### config.mk
export PLATFORM = asap7
export DESIGN_NAME = egress_pop_counter
export DESIGN_NICKNAME = d
export VERILOG_FILES = /design/src/rtl/egress_pop_counter_pkg.sv /design/src/rtl/egress_pop_counter_rr_arbiter2.sv /design/src/rtl/egress_pop_counter.sv
export SDC_FILE = /design/constraint.sdc
export NUM_CORES = 1
export LEC_CHECK = 0
export ABC_CLOCK_PERIOD_IN_PS = 210
export BUFFER_PORTS_ARGS = -buffer_cell BUFx2_ASAP7_75t_R
export CAP_MARGIN = 10
export CORE_ASPECT_RATIO = 0.6
export CORE_MARGIN = 3
export CORE_UTILIZATION = 35
export CORNER = BC
export CTS_BUF_LIST = BUFx4_ASAP7_75t_R BUFx8_ASAP7_75t_R
export DETAILED_ROUTE_END_ITERATION = 10
export HOLD_SLACK_MARGIN = 15.0
export PLACE_DENSITY = 0.63
export SYNTH_ARGS = -nofsm -noshare
export SYNTH_HDL_FRONTEND = slang
export SYNTH_HIERARCHICAL = 1
export SYNTH_MINIMUM_KEEP_SIZE = 0
export SYNTH_SLANG_ARGS = --single-unit
export TNS_END_PERCENT = 5
### constraint.sdc
# times in ps, capacitances in fF
create_clock -name clk -period 210 [get_ports clk]
set_clock_uncertainty 10 [all_clocks]
set_input_delay 10.5 -clock clk [delete_from_list [all_inputs] [get_ports clk]]
set_output_delay 10.5 -clock clk [all_outputs]
set_load 0.5 [all_outputs]
### src/rtl/egress_pop_counter_pkg.sv
// Shared sink-side definitions: FSM state encodings and counter-read index codes.
// Reused by the destination FIFOs and the other sink-side consumers.
package egress_pop_counter_pkg;

    typedef enum logic [1:0] {
        ST_RESET  = 2'd0,
        ST_INIT   = 2'd1,
        ST_IDLE   = 2'd2,
        ST_ACTIVE = 2'd3
    } state_t;

    localparam logic [1:0] IDX_D0  = 2'd0;
    localparam logic [1:0] IDX_D1  = 2'd1;
    localparam logic [1:0] IDX_TOT = 2'd2;
    localparam logic [1:0] IDX_RSV = 2'd3;

endpackage

### src/rtl/egress_pop_counter_rr_arbiter2.sv
// Two-requester round-robin arbiter with a registered token.
// The token only moves when both requesters compete and the grant is actually used.
module rr_arbiter2 (
    input  logic       clk,
    input  logic       reset,
    input  logic [1:0] request,
    input  logic       update,
    output logic [1:0] grant
);

    logic token;  // 0: requester 0 wins a tie, 1: requester 1 wins a tie

    // NOTE: grant gets its default before the case so this always_comb never infers a latch.
    always_comb begin
        grant = 2'b00;
        if (update) begin
            case (request)
                2'b01:   grant = 2'b01;
                2'b10:   grant = 2'b10;
                2'b11:   grant = token ? 2'b10 : 2'b01;
                default: grant = 2'b00;
            endcase
        end
    end

    // NOTE: flops use non-blocking assignments so every register samples pre-edge values.
    always_ff @(posedge clk) begin
        if (!reset) begin
            token <= 1'b0;
        end else if (update && (&request)) begin
            token <= ~token;
        end
    end

endmodule

### src/rtl/egress_pop_counter.sv
// Sink-side consumer for the D0/D1 destination FIFOs: round-robin pops, merged tagged output
// stream, and saturating per-destination word counters readable through req/idx.
module egress_pop_counter
    import egress_pop_counter_pkg::*;
#(
    parameter int BITNUMBER = 8,
    parameter int CNT_W     = 5
) (
    input  logic                 clk,
    input  logic                 reset,
    input  logic                 init,
    input  logic                 enable,
    input  logic                 D0_can_pop,
    input  logic                 D1_can_pop,
    input  logic [BITNUMBER-1:0] D0_data_out,
    input  logic [BITNUMBER-1:0] D1_data_out,
    output logic                 pop_D0,
    output logic                 pop_D1,
    output logic [BITNUMBER-1:0] data_out,
    output logic                 valid_out,
    output logic                 dest_out,
    input  logic                 req,
    input  logic [1:0]           idx,
    output logic [CNT_W-1:0]     cnt_data,
    output logic                 cnt_valid,
    output logic [1:0]           state
);

    localparam logic [CNT_W-1:0] CNT_MAX = '1;
    localparam logic [CNT_W-1:0] CNT_ONE = {{(CNT_W-1){1'b0}}, 1'b1};

    state_t state_q, state_d;

    logic             pop_ok;
    logic [1:0]       grant;
    logic             rd_valid;
    logic             rd_dest;
    logic [CNT_W-1:0] cnt0, cnt1, total, rd_mux;
    logic [CNT_W:0]   sum;

    // ---------------- FSM ----------------
    always_comb begin
        state_d = state_q;
        if (init) begin
            state_d = ST_INIT;
        end else begin
            case (state_q)
                ST_RESET:  state_d = ST_INIT;
                ST_INIT:   state_d = ST_IDLE;
                ST_IDLE:   if (enable && (D0_can_pop || D1_can_pop)) state_d = ST_ACTIVE;
                ST_ACTIVE: if (!enable || !(D0_can_pop || D1_can_pop)) state_d = ST_IDLE;
                default:   state_d = ST_RESET;
            endcase
        end
    end

    always_ff @(posedge clk) begin
        if (!reset) state_q <= ST_RESET;
        else        state_q <= state_d;
    end

    assign state = state_q;

    // ---------------- Pop arbitration ----------------
    // reset is folded in so the strobes stay low while reset is held, before the state settles.
    assign pop_ok = reset && !init && enable && (state_q == ST_ACTIVE);

    rr_arbiter2 u_arb (
        .clk     (clk),
        .reset   (reset),
        .request ({D1_can_pop, D0_can_pop}),
        .update  (pop_ok),
        .grant   (grant)
    );

    assign pop_D0 = grant[0];
    assign pop_D1 = grant[1];

    // ---------------- Read tracking / merged output ----------------
    always_ff @(posedge clk) begin
        if (!reset) begin
            rd_valid <= 1'b0;
            rd_dest  <= 1'b0;
        end else begin
            rd_valid <= pop_D0 | pop_D1;
            rd_dest  <= pop_D1;
        end
    end

    // FIFO read data is already registered at the pop edge, so the word is steered by the
    // registered tag rather than captured again, keeping one cycle from pop to valid_out.
    assign valid_out = rd_valid;
    assign dest_out  = rd_dest;
    assign data_out  = !rd_valid ? '0 : (rd_dest ? D1_data_out : D0_data_out);

    // ---------------- Counters ----------------
    always_ff @(posedge clk) begin
        if (!reset) begin
            cnt0 <= '0;
            cnt1 <= '0;
        end else if (init) begin
            cnt0 <= '0;
            cnt1 <= '0;
        end else begin
            if (pop_D0 && (cnt0 != CNT_MAX)) cnt0 <= cnt0 + CNT_ONE;
            if (pop_D1 && (cnt1 != CNT_MAX)) cnt1 <= cnt1 + CNT_ONE;
        end
    end

    assign sum   = {1'b0, cnt0} + {1'b0, cnt1};
    assign total = sum[CNT_W] ? CNT_MAX : sum[CNT_W-1:0];

    // ---------------- Counter read port ----------------
    always_comb begin
        rd_mux = '0;
        case (idx)
            IDX_D0:  rd_mux = cnt0;
            IDX_D1:  rd_mux = cnt1;
            IDX_TOT: rd_mux = total;
            default: rd_mux = '0;
        endcase
    end

    always_ff @(posedge clk) begin
        if (!reset) begin
            cnt_valid <= 1'b0;
            cnt_data  <= '0;
        end else begin
            cnt_valid <= req;
            if (req) cnt_data <= rd_mux;
        end
    end

endmodule
After elaboration in Yosys (flattened, before gate mapping)
Cells that the tools add are included.
{"block": "word_totals", "reg_bits": 21, "latch_bits": 0, "ramBits": 0, "rom_bits": 0, "input_bits": 25, "out_inout_bits": 20, "elab_cells": 58, "memories": 0}
{"block": "op_classes", "n_addsub": 3, "n_mul": 0, "n_div": 0, "n_lt_le_gt_ge": 0, "eq_ne": 14, "shift": 0, "mux": 11, "bitwise": 3, "reduce_logical": 18}
{"operator": "$mux 8", "count": 2}
{"operator": "$pmux 5 s3", "count": 1}
{"operator": "$add 5x1->5 const B", "count": 2}
{"operator": "$eq 2x2->1 const B", "count": 5}
{"operator": "$ne 5x5->1 const B", "count": 2}
{"operator": "$mux 2", "count": 4}
{"operator": "$pmux 2 s4", "count": 1}
{"operator": "$logic_and 1x1->1", "count": 7}
{"operator": "$add 5x5->6", "count": 1}
{"operator": "$eq 2x1->1 const B", "count": 3}
{"operator": "$ne 3x3->1 const B", "count": 2}
{"operator": "$pmux 2 s3", "count": 1}
{"operator": "$reduce_and 2->1", "count": 3}
{"operator": "$mux 5", "count": 1}
{"operator": "$logic_not 2->1", "count": 2}
{"operator": "$ne 2x2->1 const B", "count": 2}
{"operator": "$logic_not 1->1", "count": 3}
{"operator": "$logic_or 1x1->1", "count": 2}
{"operator": "$not 1->1", "count": 2}
{"operator": "$reduce_or 2->1", "count": 1}
{"operator": "$mux 1", "count": 1}
{"operator": "$or 1x1->1", "count": 1}

Depth between registers and ports, before layout
Gate-level depths: netlist (run 1).
{"block": "logic_depth", "ltp_word": 6, "mapped_depth": 8, "ltp_nobuf": 7}

Hierarchy
Netlist (run 1), hierarchy kept.
{"mod": "egress_pop_counter", "n_inst": 1, "cells_each": 161, "area_each_um2": 19.289, "seq_area_each_um2": 5.832}
{"mod": "rr_arbiter2", "n_inst": 1, "cells_each": 8, "area_each_um2": 1.035, "seq_area_each_um2": 0.292}

Least setup slack after synthesis (run 1)
Ideal clock, no wire load.
{"block": "synth_path", "path_kind": "input port to flip-flop", "startpoint": "input port reset", "endpoint": "register cnt1[3]", "setup_ps": 15.0, "arrival_time_ps": 200.4, "t_required_ps": 185.0, "setup_slack_ps": -15.5, "cell_stages": 8, "n_path_buf": 2, "path_cell_list": "BUFx2 AND2x2 BUFx2 AND4x1 AND3x1 AND5x1 XNOR2x2 AND2x2"}
{"block": "synth_between", "elab_chain_cells": 5, "word_cells_on_any_way": 7, "cone_classes": "1 x mux; 1 x bitwise; 5 x reduce/logical"}
{"item": "from (decl)", "line_no": "egress_pop_counter.sv:10", "rtl": "input logic reset,"}
{"item": "$logic_and 1x1->1 (3 in series)", "line_no": "egress_pop_counter.sv:66", "rtl": "assign pop_ok = reset && !init && enable && (state_q == ST_ACTIVE);"}
{"item": "named net pop_ok", "line_no": "egress_pop_counter.sv:34", "rtl": "logic pop_ok;"}
{"item": "$mux 2", "line_no": "egress_pop_counter_rr_arbiter2.sv:16", "rtl": "if (update) begin"}
{"item": "named net pop_D1", "line_no": "egress_pop_counter.sv:18", "rtl": "output logic pop_D1,"}
{"item": "$logic_and 1x1->1", "line_no": "egress_pop_counter.sv:106", "rtl": "if (pop_D1 && (cnt1 != CNT_MAX)) cnt1 <= cnt1 + CNT_ONE;"}
{"item": "to (signal assigned)", "line_no": "egress_pop_counter.sv:106"}
{"item": "to (decl)", "line_no": "egress_pop_counter.sv:38", "rtl": "logic [CNT_W-1:0] cnt0, cnt1, total, rd_mux;"}
The timed path passes the listed nets, and every way through them passes these cells.
A chain may end at the register's enable or synchronous reset.

Worst setup path after layout (run 1)
{"block": "layout_path", "startpoint": "register cnt1[1]", "endpoint": "register cnt_data[2]"}
{"block": "layout_between", "elab_chain_cells": 3}
{"item": "$add 5x5->6", "line_no": "egress_pop_counter.sv:110", "rtl": "assign sum = {1'b0, cnt0} + {1'b0, cnt1};"}
{"item": "$mux 5", "line_no": "egress_pop_counter.sv:111", "rtl": "assign total = sum[CNT_W] ? CNT_MAX : sum[CNT_W-1:0];"}
{"item": "$pmux 5 s3", "line_no": "egress_pop_counter.sv:116", "rtl": "case (idx)"}
{"item": "to (signal assigned)", "line_no": "egress_pop_counter.sv:130", "rtl": "if (req) cnt_data <= rd_mux;"}
{"item": "to (decl)", "line_no": "egress_pop_counter.sv:24", "rtl": "output logic [CNT_W-1:0] cnt_data,"}
Every way passes these cells.

==> results.cfg, run 1 <==
[outcome]
status = completed

[floorplan]
num_io_pins = 45
die_h_um = 11.9
die_area_um2 = 188
start_util_pct = 38.5
die_w_um = 15.8
rows = 20
core_area_um2 = 52.8

[cells_and_area]
design_area_um2 = 26.7
seq_area_um2 = 6.12
antenna_cells = 0
n_fill_cell = 263
nets = 265
area_growth_syn_to_layout_pct = 31.4
layout-drive-gt1-share_pct = 57.1
multi_input_area_um2 = 12.6

[clock_tree]
cts_buffers = 3
cts_root_buffer = BUFx4
postCtsSetupBuffers = 0
insertion_delay_ps = 40
path_clk_slew_ps = 19
h-tree-depth = 1
tritoncts = built
post_cts_resized = 0
clk_path_buf_depth = 2
hold_buffers = 22
clkSinkCount = 21

[hold_path]
hold_path_depth = 5
hp-class = primary input to register
min_from = reset

[place]
gp_congestion = 0.546
place_worst_setup_slack_ps = 9.38
place_hpwl_um = 456
placed_area_um2 = 24.7
io_buffer_count = 44

[yosys]
synth_compound_area_share_pct = 23.5
synth_adder_area_share_pct = 1.65
synthSimpleGateAreaFrac_pct = 28.6
synth_comb_area_leader = simple AND/OR/NAND/NOR gates
syn_area_per_cell_um2 = 0.120
ys_warn_count = 33
ys_ff_latch = 21
synth_area_um2 = 20.3
postSynth.asyncResetShare_pct = 0
ys.flop_type = DFFHQNx1
synth-xor-area-share_pct = 7.32
yosysUniqueCellTypes = 33
synth_fp_nets = 195
syn_inst = 169
ys_seq_area_share_pct = 30.1

[worst_setup_path]
worstReg2RegStart = cnt1[1]
critPathKind = register to register
crit_start = cnt1[1]
cp.depth = 6
cp_cell_sequence = FAx1 > XNOR2x2 > XNOR2x2 > AO221x1 > OA21x2 > BUFx2
path_buf_inv = 1
cp_top_family = flip-flops
worst_ep_arrival_time_ps = 227
slowest_stage = DFFHQNx1
max_stage_delay_ps = 57
crit_path_frequent_cell = XNOR2x2
rr_worst_depth = 6
required_ps = 234
worstSetupEndpointType = register
cp-start-kind = register
critPathMaxFanout = 7

[detailed_routing]
first_iter_violations = 38
drc = 0
drtAntennaViolNets = 0
vias_per_cell = 6.22
wl_per_cell_um = 2.00
dr.pass1.iters = 4
vias = 1728
drt_wl_total_um = 557

[timing]
finalCritPeriodShare_pct = 96.6
slew_viol_final = 0
fmax_mhz = 4930
setup_ws_ps = 7.14
relSlewSlack_pct = 82.1
fin_tns_setup_ps = 0
setup_viol = 0
hold_viol = 0
period_minus_slack_ps = 203
tightest_slew_ps = 57.2
rsz0062_at_grt = no

[power]
power_density_nw_per_um2 = 11000
leakagePower_uw = 0.0180
ir_worst_vdd_mv = 4.59

[grt]
grt_max_degree = 14
grt_pass1_vias = 1546
grt_use_total_pct = 3.53
grt_overflow_total = 0
grt_pass1_wl_um = 836

[job]
drv_cap = 0
-- registers in the layout (all words and copies together) (netlist names) --
| register | cells |
|---|---|
| cnt0 | 5 |
| cnt1 | 5 |
| cnt_data | 5 |
| state | 2 |
| cnt_valid | 1 |
| dest_out | 1 |
| u_arb/token | 1 |
| valid_out | 1 |
-- worst paths after layout --
kind            endpoint  slack [ps]
max          cnt_data[2]           7
min             state[1]          16
max reg2reg  cnt_data[2]           7
min reg2reg     state[1]          42
-- tightest hold or removal path: stages --
cell	delay, ps
BUFx2	10
BUFx2	13
AND2x4	13
BUFx3	17
OA21x2	15
-- layout make-up --
type,instances,share of cell area (%)
clock inverter,1,0.218
multi-input combinational,116,47.1
tap,40,4.37
inverter,24,3.93
sequential,21,22.9
timing repair buffer,73,20.3
clock buffer,3,1.15
-- cells in the mapped netlist, types with 2 or more instances --
library cell   n  area (um^2)
AO21x1        13         1.14
OR5x1          2        0.233
INVx1         24         1.05
OR3x1          9        0.787
NAND2x1        4        0.350
NOR2x1         3        0.262
NAND3x1        2        0.321
OA211x2        9         1.05
AND4x1         3        0.306
BUFx2          5        0.365
BUFx6f         2        0.292
OA21x2        12         1.22
AO221x1        2        0.292
AND2x2        25         2.19
AND3x1         6        0.525
DFFHQNx1      21         6.12
XNOR2x1        3        0.525
OAI21x1        4        0.467
AND5x1         2        0.233
XNOR2x2        5        0.802
-- stage by stage --
stage,std cells,total power [uW],utilization (%),hold slack [ps]
after global routing,278,303,50.6,16.4
after floorplan,169,189,-,2.45
after global placement,252,206,46.9,26.9
after CTS,278,296,50.6,16.1
after detailed placement,252,206,46.9,27.1
final,278,295,50.6,15.6
-- layer usage --
metal,vias up,routed length [um],global-route usage [%]
M2,853,232,8.99
M7,-,0,0
M3,143,184,4.77
M4,25,94,1.95
M6,0,0,0
M1,707,-,-
M5,0,46,1.81
-- kinds of logic after synthesis --
family	count (synthesis)
AO/OA/AOI/OAI	44
XOR/XNOR	9
adder cells (fa/ha/maj)	2
buffers and inverters	32
flip-flops	21
AND/OR/NAND/NOR	61
-- cell usage in the layout, fill, tap and decap left out, drive strengths merged, types with 2 or more instances in the layout --
master	Yosys	routed
AO221	2	2
OAI21	4	4
XNOR2	8	8
DFFHQN	21	21
NAND3	2	2
OR3	9	9
OA211	9	9
AO21	13	13
AND5	2	2
OR5	2	2
OA21	12	12
INV	24	25
NAND2	4	4
AND3	7	7
BUF	8	76
AND4	3	3
AND2	26	26
NOR2	3	3
-- power breakdown --
| part | internal [uW] | switching [uW] |
|---|---|---|
| clock network | 36.1 | 50.4 |
| registers | 153 | 1.14 |
| logic | 32.1 | 21.8 |
| total | 221 | 73.4 |
No activity file was read; power rests on OpenSTA's default activity.
==> run 2: changes to the inputs <==
--- a/config.mk
+++ b/config.mk
@@ -16,6 +16,7 @@
 export DETAILED_ROUTE_END_ITERATION = 10
 export HOLD_SLACK_MARGIN = 15.0
 export PLACE_DENSITY = 0.63
+export SETUP_SLACK_MARGIN = 10.0
 export SYNTH_ARGS = -nofsm -noshare
 export SYNTH_HDL_FRONTEND = slang
 export SYNTH_HIERARCHICAL = 1
==> run 2 against run 1 <==
Clock power decreased by 1%. Routed wire length increased by 1.4%. Critical path type unchanged. Highest routed layer unchanged. Non-clock buffer count unchanged. Sequential share of layout area decreased by 0.31 points. Cell count unchanged. First-iteration DRC count unchanged. Sequential cell count unchanged. Cell area increased by 1.4%. Die area unchanged. Critical endpoint is now cnt_data[1].
==> results.cfg, run 2 (synthesis gave the netlist of run 1 again) <==
[place]
place_hpwl_um = 464
gp_congestion = 0.544
io_buffer_count = 44
dp_cells = 252
placed_area_um2 = 25.1

[detailed_routing]
drc = 0
vias_per_cell = 6.41
vias = 1781
first_iter_violations = 38
drt_wl_total_um = 565
wl_per_cell_um = 2.03
dr.pass1.iters = 3
drtAntennaViolNets = 0

[floorplan]
die_h_um = 11.9
num_io_pins = 45
die_w_um = 15.8
core_area_um2 = 52.8
start_util_pct = 38.5
rows = 20
die_area_um2 = 188

[power]
leakagePower_uw = 0.0182
switching_share_pct = 24.7
p_switching_uw = 72.7
power_density_nw_per_um2 = 10900
p_seq_share_pct = 52.5
clock_power_share_pct = 29.1
ir_worst_vdd_mv = 4.79
p_comb_share_pct = 18.4
p_int_uw = 221

[timing]
setup_viol = 0
rsz0062_at_grt = yes
finalCritPeriodShare_pct = 93.0
slew_viol_final = 0
hold_viol = 0
tightest_slew_ps = 51.9
fin_hold_ws_ps = 17.8
fmax_mhz = 5120
period_minus_slack_ps = 195
fin_tns_setup_ps = 0
relSlewSlack_pct = 83.8

[worst_setup_path]
slowest_stage = DFFHQNx1
required_ps = 233
path_buf_inv = 1
critPathMaxFanout = 7
max_stage_delay_ps = 58
worstSetupEndpointType = register
critPathKind = register to register
worst_ep_arrival_time_ps = 218
cp_top_family = compound AO/OA/AOI/OAI gates
cp_cell_sequence = OA211x2 > OR4x1 > AOI21x1 > OA21x2 > BUFx2
cp-start-kind = register

[cells_and_area]
reg_top3 = cnt0 (5), cnt1 (5), cnt_data (5)
layout-drive-gt1-share_pct = 58.4
fin_cells = 278
design_area_um2 = 27.1
layout_common_cells = 66 x BUFx2, 24 x AND2x2, 23 x INVx1
area_growth_syn_to_layout_pct = 33.2
antenna_cells = 0
final_common_cell = BUFx2
finalCoreUtilization_pct = 51.3
nets = 265
n_fill_cell = 296

[clock_tree]
h-tree-depth = 1
cts_root_buffer = BUFx4
cts_buffers = 3
clk_path_buf_depth = 2
path_clk_slew_ps = 18
tritoncts = built
insertion_delay_ps = 40
clkSinkCount = 21

[hold_path]
hp-class = primary input to register

[outcome]
status = completed

[grt]
grt_max_degree = 14
grt_use_total_pct = 3.58
grt_overflow_total = 0
grt_pass1_vias = 1577
grt_pass1_wl_um = 841

[job]
drv_cap = 0
[run 2: repair_timing]
action                                 CTS  global route
setup endpoints to repair                0             9
hold buffers                            22             0
resized for setup                        0             1
endpoints found under the hold margin   20             0
setup buffers                            0             0
[run 2: layer usage]
| metal | global-route usage (%) | up-vias | routed length (um) |
|---|---|---|---|
| M1 | - | 706 | - |
| M2 | 8.79 | 908 | 248 |
| M3 | 5.12 | 141 | 189 |
| M4 | 2.22 | 26 | 81 |
| M5 | 1.57 | 0 | 45 |
| M6 | 0 | 0 | 0 |
| M7 | 0 | - | 0 |
[run 2: area by class of cell]
type / instances / area, um^2 / area share (%)
tap: 40 / 1.17 / 4.31
inverter: 24 / 1.06 / 3.93
clock buffer: 3 / 0.306 / 1.13
sequential: 21 / 6.12 / 22.6
clock inverter: 1 / 0.0583 / 0.215
multi-input combinational: 116 / 12.9 / 47.8
timing repair buffer: 73 / 5.42 / 20.0
[run 2: path summary, 6_finish.rpt]
check / from / end / slack, ps / cells after the start
max: cnt1[1] / cnt_data[1] / 15 / 5
min: reset / cnt1[2] / 18 / 5
max reg2reg: cnt1[1] / cnt_data[1] / 15 / 5
min reg2reg: u_arb/token / u_arb/token / 43 / 2
[run 2: power groups by stage]
stage / clock network [uW] / registers (uW) / logic [uW]
final: 85.6 / 154 / 54.1
after global routing: 91.0 / 154 / 57.0
after floorplan: 0 / 160 / 29.7
after CTS: 87.5 / 154 / 54.3
after detailed placement: 0 / 160 / 46.4
after global placement: 0 / 160 / 46.5
[run 2: stage by stage]
stage	worst slack, ps	total power [uW]
2_1_floorplan	10.8	190
3_3_place_gp	14.9	206
3_5_place_dp	11.9	206
4_1_cts	12.6	296
5_1_grt	9.53	302
6_report	14.6	294
[run 2: worst reg2reg max path, delay by kind of cell (launching register included)]
| kind | cells | stage delay [ps] |
|---|---|---|
| AOI/OAI and AO/OA | 3 | 76 |
| buffers and inverters | 1 | 12 |
| DFF | 1 | 58 |
| and+or+nand+nor | 1 | 33 |
==> run 3: changes to the inputs <==
--- a/config.mk
+++ b/config.mk
@@ -15,11 +15,9 @@
 export CTS_BUF_LIST = BUFx4_ASAP7_75t_R BUFx8_ASAP7_75t_R
 export DETAILED_ROUTE_END_ITERATION = 10
 export HOLD_SLACK_MARGIN = 15.0
-export PLACE_DENSITY = 0.63
+export PLACE_DENSITY = 0.62
 export SETUP_SLACK_MARGIN = 10.0
 export SYNTH_ARGS = -nofsm -noshare
 export SYNTH_HDL_FRONTEND = slang
-export SYNTH_HIERARCHICAL = 1
-export SYNTH_MINIMUM_KEEP_SIZE = 0
 export SYNTH_SLANG_ARGS = --single-unit
 export TNS_END_PERCENT = 5
==> run 3 against run 2 <==
Sequential share of layout area decreased by 0.76 points. Setup slack got worse by 0.91 ps. Combinational power increased by 12%. Largest power group unchanged.
==> results.cfg, run 3 <==
[outcome]
status = completed

[yosys]
yosysUniqueCellTypes = 34
synthTopCellsByArea = DFFHQNx1 28%, AND2x2 9.2%, OA21x2 7.5%
synth_fp_nets = 212
ys_ff_latch = 21
syn_area_per_cell_um2 = 0.117
synth_area_leader_cell = DFFHQNx1
ys.flop_type = DFFHQNx1
synth_area_um2 = 21.8
syn_inst = 186
synth.most_common_cell = INVx1
ys_warn_count = 1
ys_seq_area_share_pct = 28.1
postSynth.asyncResetShare_pct = 0
yosysTopAreaCellShare_pct = 28.1
ys_top_cells_by_count = 24 x INVx1, 23 x AND2x2, 21 x DFFHQNx1

[cells_and_area]
area_growth_syn_to_layout_pct = 28.5
finalCoreUtilization_pct = 48.7
seq_area_um2 = 6.12
layout-drive-gt1-share_pct = 57.1
multi_input_area_um2 = 13.6
design_area_um2 = 28.0
nets = 279
n_fill_cell = 316
final_common_cell = BUFx2
antenna_cells = 0
reg_top3 = cnt0 (5), cnt1 (5), cnt_data (5)
layout_common_cells = 67 x BUFx2, 23 x INVx1, 23 x AND2x2

[worst_setup_path]
max_stage_delay_ps = 58
critPathMaxFanout = 8
slowest_stage = DFFHQNx1
cp-start-kind = register
cp_cell_sequence = FAx1 > XNOR2x2 > XNOR2x2 > AO221x1 > OA21x2 > BUFx2
worst_ep_arrival_time_ps = 220
path_buf_inv = 1
critPathKind = register to register
worstSetupEndpointType = register
crit_path_frequent_cell = XNOR2x2
cp_top_family = flip-flops
required_ps = 234

[grt]
grt_pass1_vias = 1790
grt_overflow_total = 0
grt_pass1_wl_um = 969
grt_use_total_pct = 3.83
grt_max_degree = 13

[job]
drv_cap = 0

[clock_tree]
cts_root_buffer = BUFx4
h-tree-depth = 1
clk_path_buf_depth = 2
path_clk_slew_ps = 19
clkSinkCount = 21
cts_buffers = 3
insertion_delay_ps = 41
tritoncts = built

[place]
io_buffer_count = 44
place_hpwl_um = 490
gp_congestion = 0.551
placed_area_um2 = 25.6

[timing]
slew_viol_final = 0
fin_tns_setup_ps = 0
fin_hold_ws_ps = 16.0
period_minus_slack_ps = 196
setup_viol = 0
hold_viol = 0
relSlewSlack_pct = 80.7
tightest_slew_ps = 61.7
fmax_mhz = 5090
finalCritPeriodShare_pct = 93.5
rsz0062_at_grt = no

[detailed_routing]
drtAntennaViolNets = 0
vias_per_cell = 6.86
vias = 2018
dr.pass1.iters = 6
drt_wl_total_um = 632
drc = 0
first_iter_violations = 41
wl_per_cell_um = 2.15

[floorplan]
core_area_um2 = 57.6
die_area_um2 = 196
start_util_pct = 37.9
num_io_pins = 45
rows = 21
die_h_um = 12.1
die_w_um = 16.2

[power]
power_density_nw_per_um2 = 10800
ir_worst_vdd_mv = 4.11
power_uw = 302
leakagePower_uw = 0.0180

[hold_path]
hp-class = primary input to register
run 3: cell types whose count changed in the layout (fill, tap and decap cells not counted), moves of 3 or more:
cell | before | now
AND5x1 | 0 | 3
OAI21x1 | 4 | 1
INVx2 | 2 | 6
OA21x2 | 12 | 16
XNOR2x1 | 3 | 0
OR4x1 | 1 | 8
run 3: cell families (layout without fill, tap and decap cells):
kind of cell | count (synthesis) | after routing | share of synthesized area (%)
XOR/XNOR | 4 | 4 | 2.94
flip-flops | 21 | 21 | 28.1
AND/OR/NAND/NOR | 68 | 68 | 29.6
adder cells (fa/ha/maj) | 2 | 2 | 1.54
buffers and inverters | 39 | 105 | 10.3
AO/OA/AOI/OAI | 52 | 52 | 27.5
run 3: layer usage:
metal  global-route usage [%]  wire length (um)
M2                       9.51               260
M3                       6.15               249
M4                       1.39                71
M5                       1.74                49
M6                          0                 0
M7                          0                 0
run 3: power by group:
group,internal [uW],total [uW],switching [uW]
logic,33.6,60.4,26.7
registers,153,155,1.78
clock network,36.0,86.1,50.1
run 3: worst paths after layout:
path | end | slack [ps] | startpoint | depth (start not counted)
min reg2reg | cnt0[4] | 41 | cnt0[4] | 1
min | valid_out | 16 | D1_can_pop | 5
max | cnt_data[2] | 14 | cnt1[1] | 6
max reg2reg | cnt_data[2] | 14 | cnt1[1] | 6
run 3: repair_timing:
action	in CTS	in global routing
hold endpoints to repair	20	0
endpoints found under the setup margin	2	8
hold buffers	23	0
resized for setup	1	1
pin swaps	1	0
setup buffers	2	0
run 3: area by class of cell:
type                            count  share of cell area [%]
Sequential cell                    21                    21.9
Timing Repair Buffer               72                    19.0
Tap cell                           42                    4.37
Clock inverter                      1                   0.208
Inverter                           29                    4.89
Clock buffer                        3                    1.09
Multi-Input combinational cell    126                    48.6
run 3: worst min-delay path: cells and delay by family:
kind / cells / cell delay [ps]
buf+inv: 4 / 51
compound gates: 1 / 17
run 3: stage by stage:
step                      setup WS [ps]  std cells
after floorplan                    15.8        186
after global placement             23.3        265
after detailed placement           23.0        265
after CTS                          10.4        294
after global routing               11.0        294
final                              13.7        294
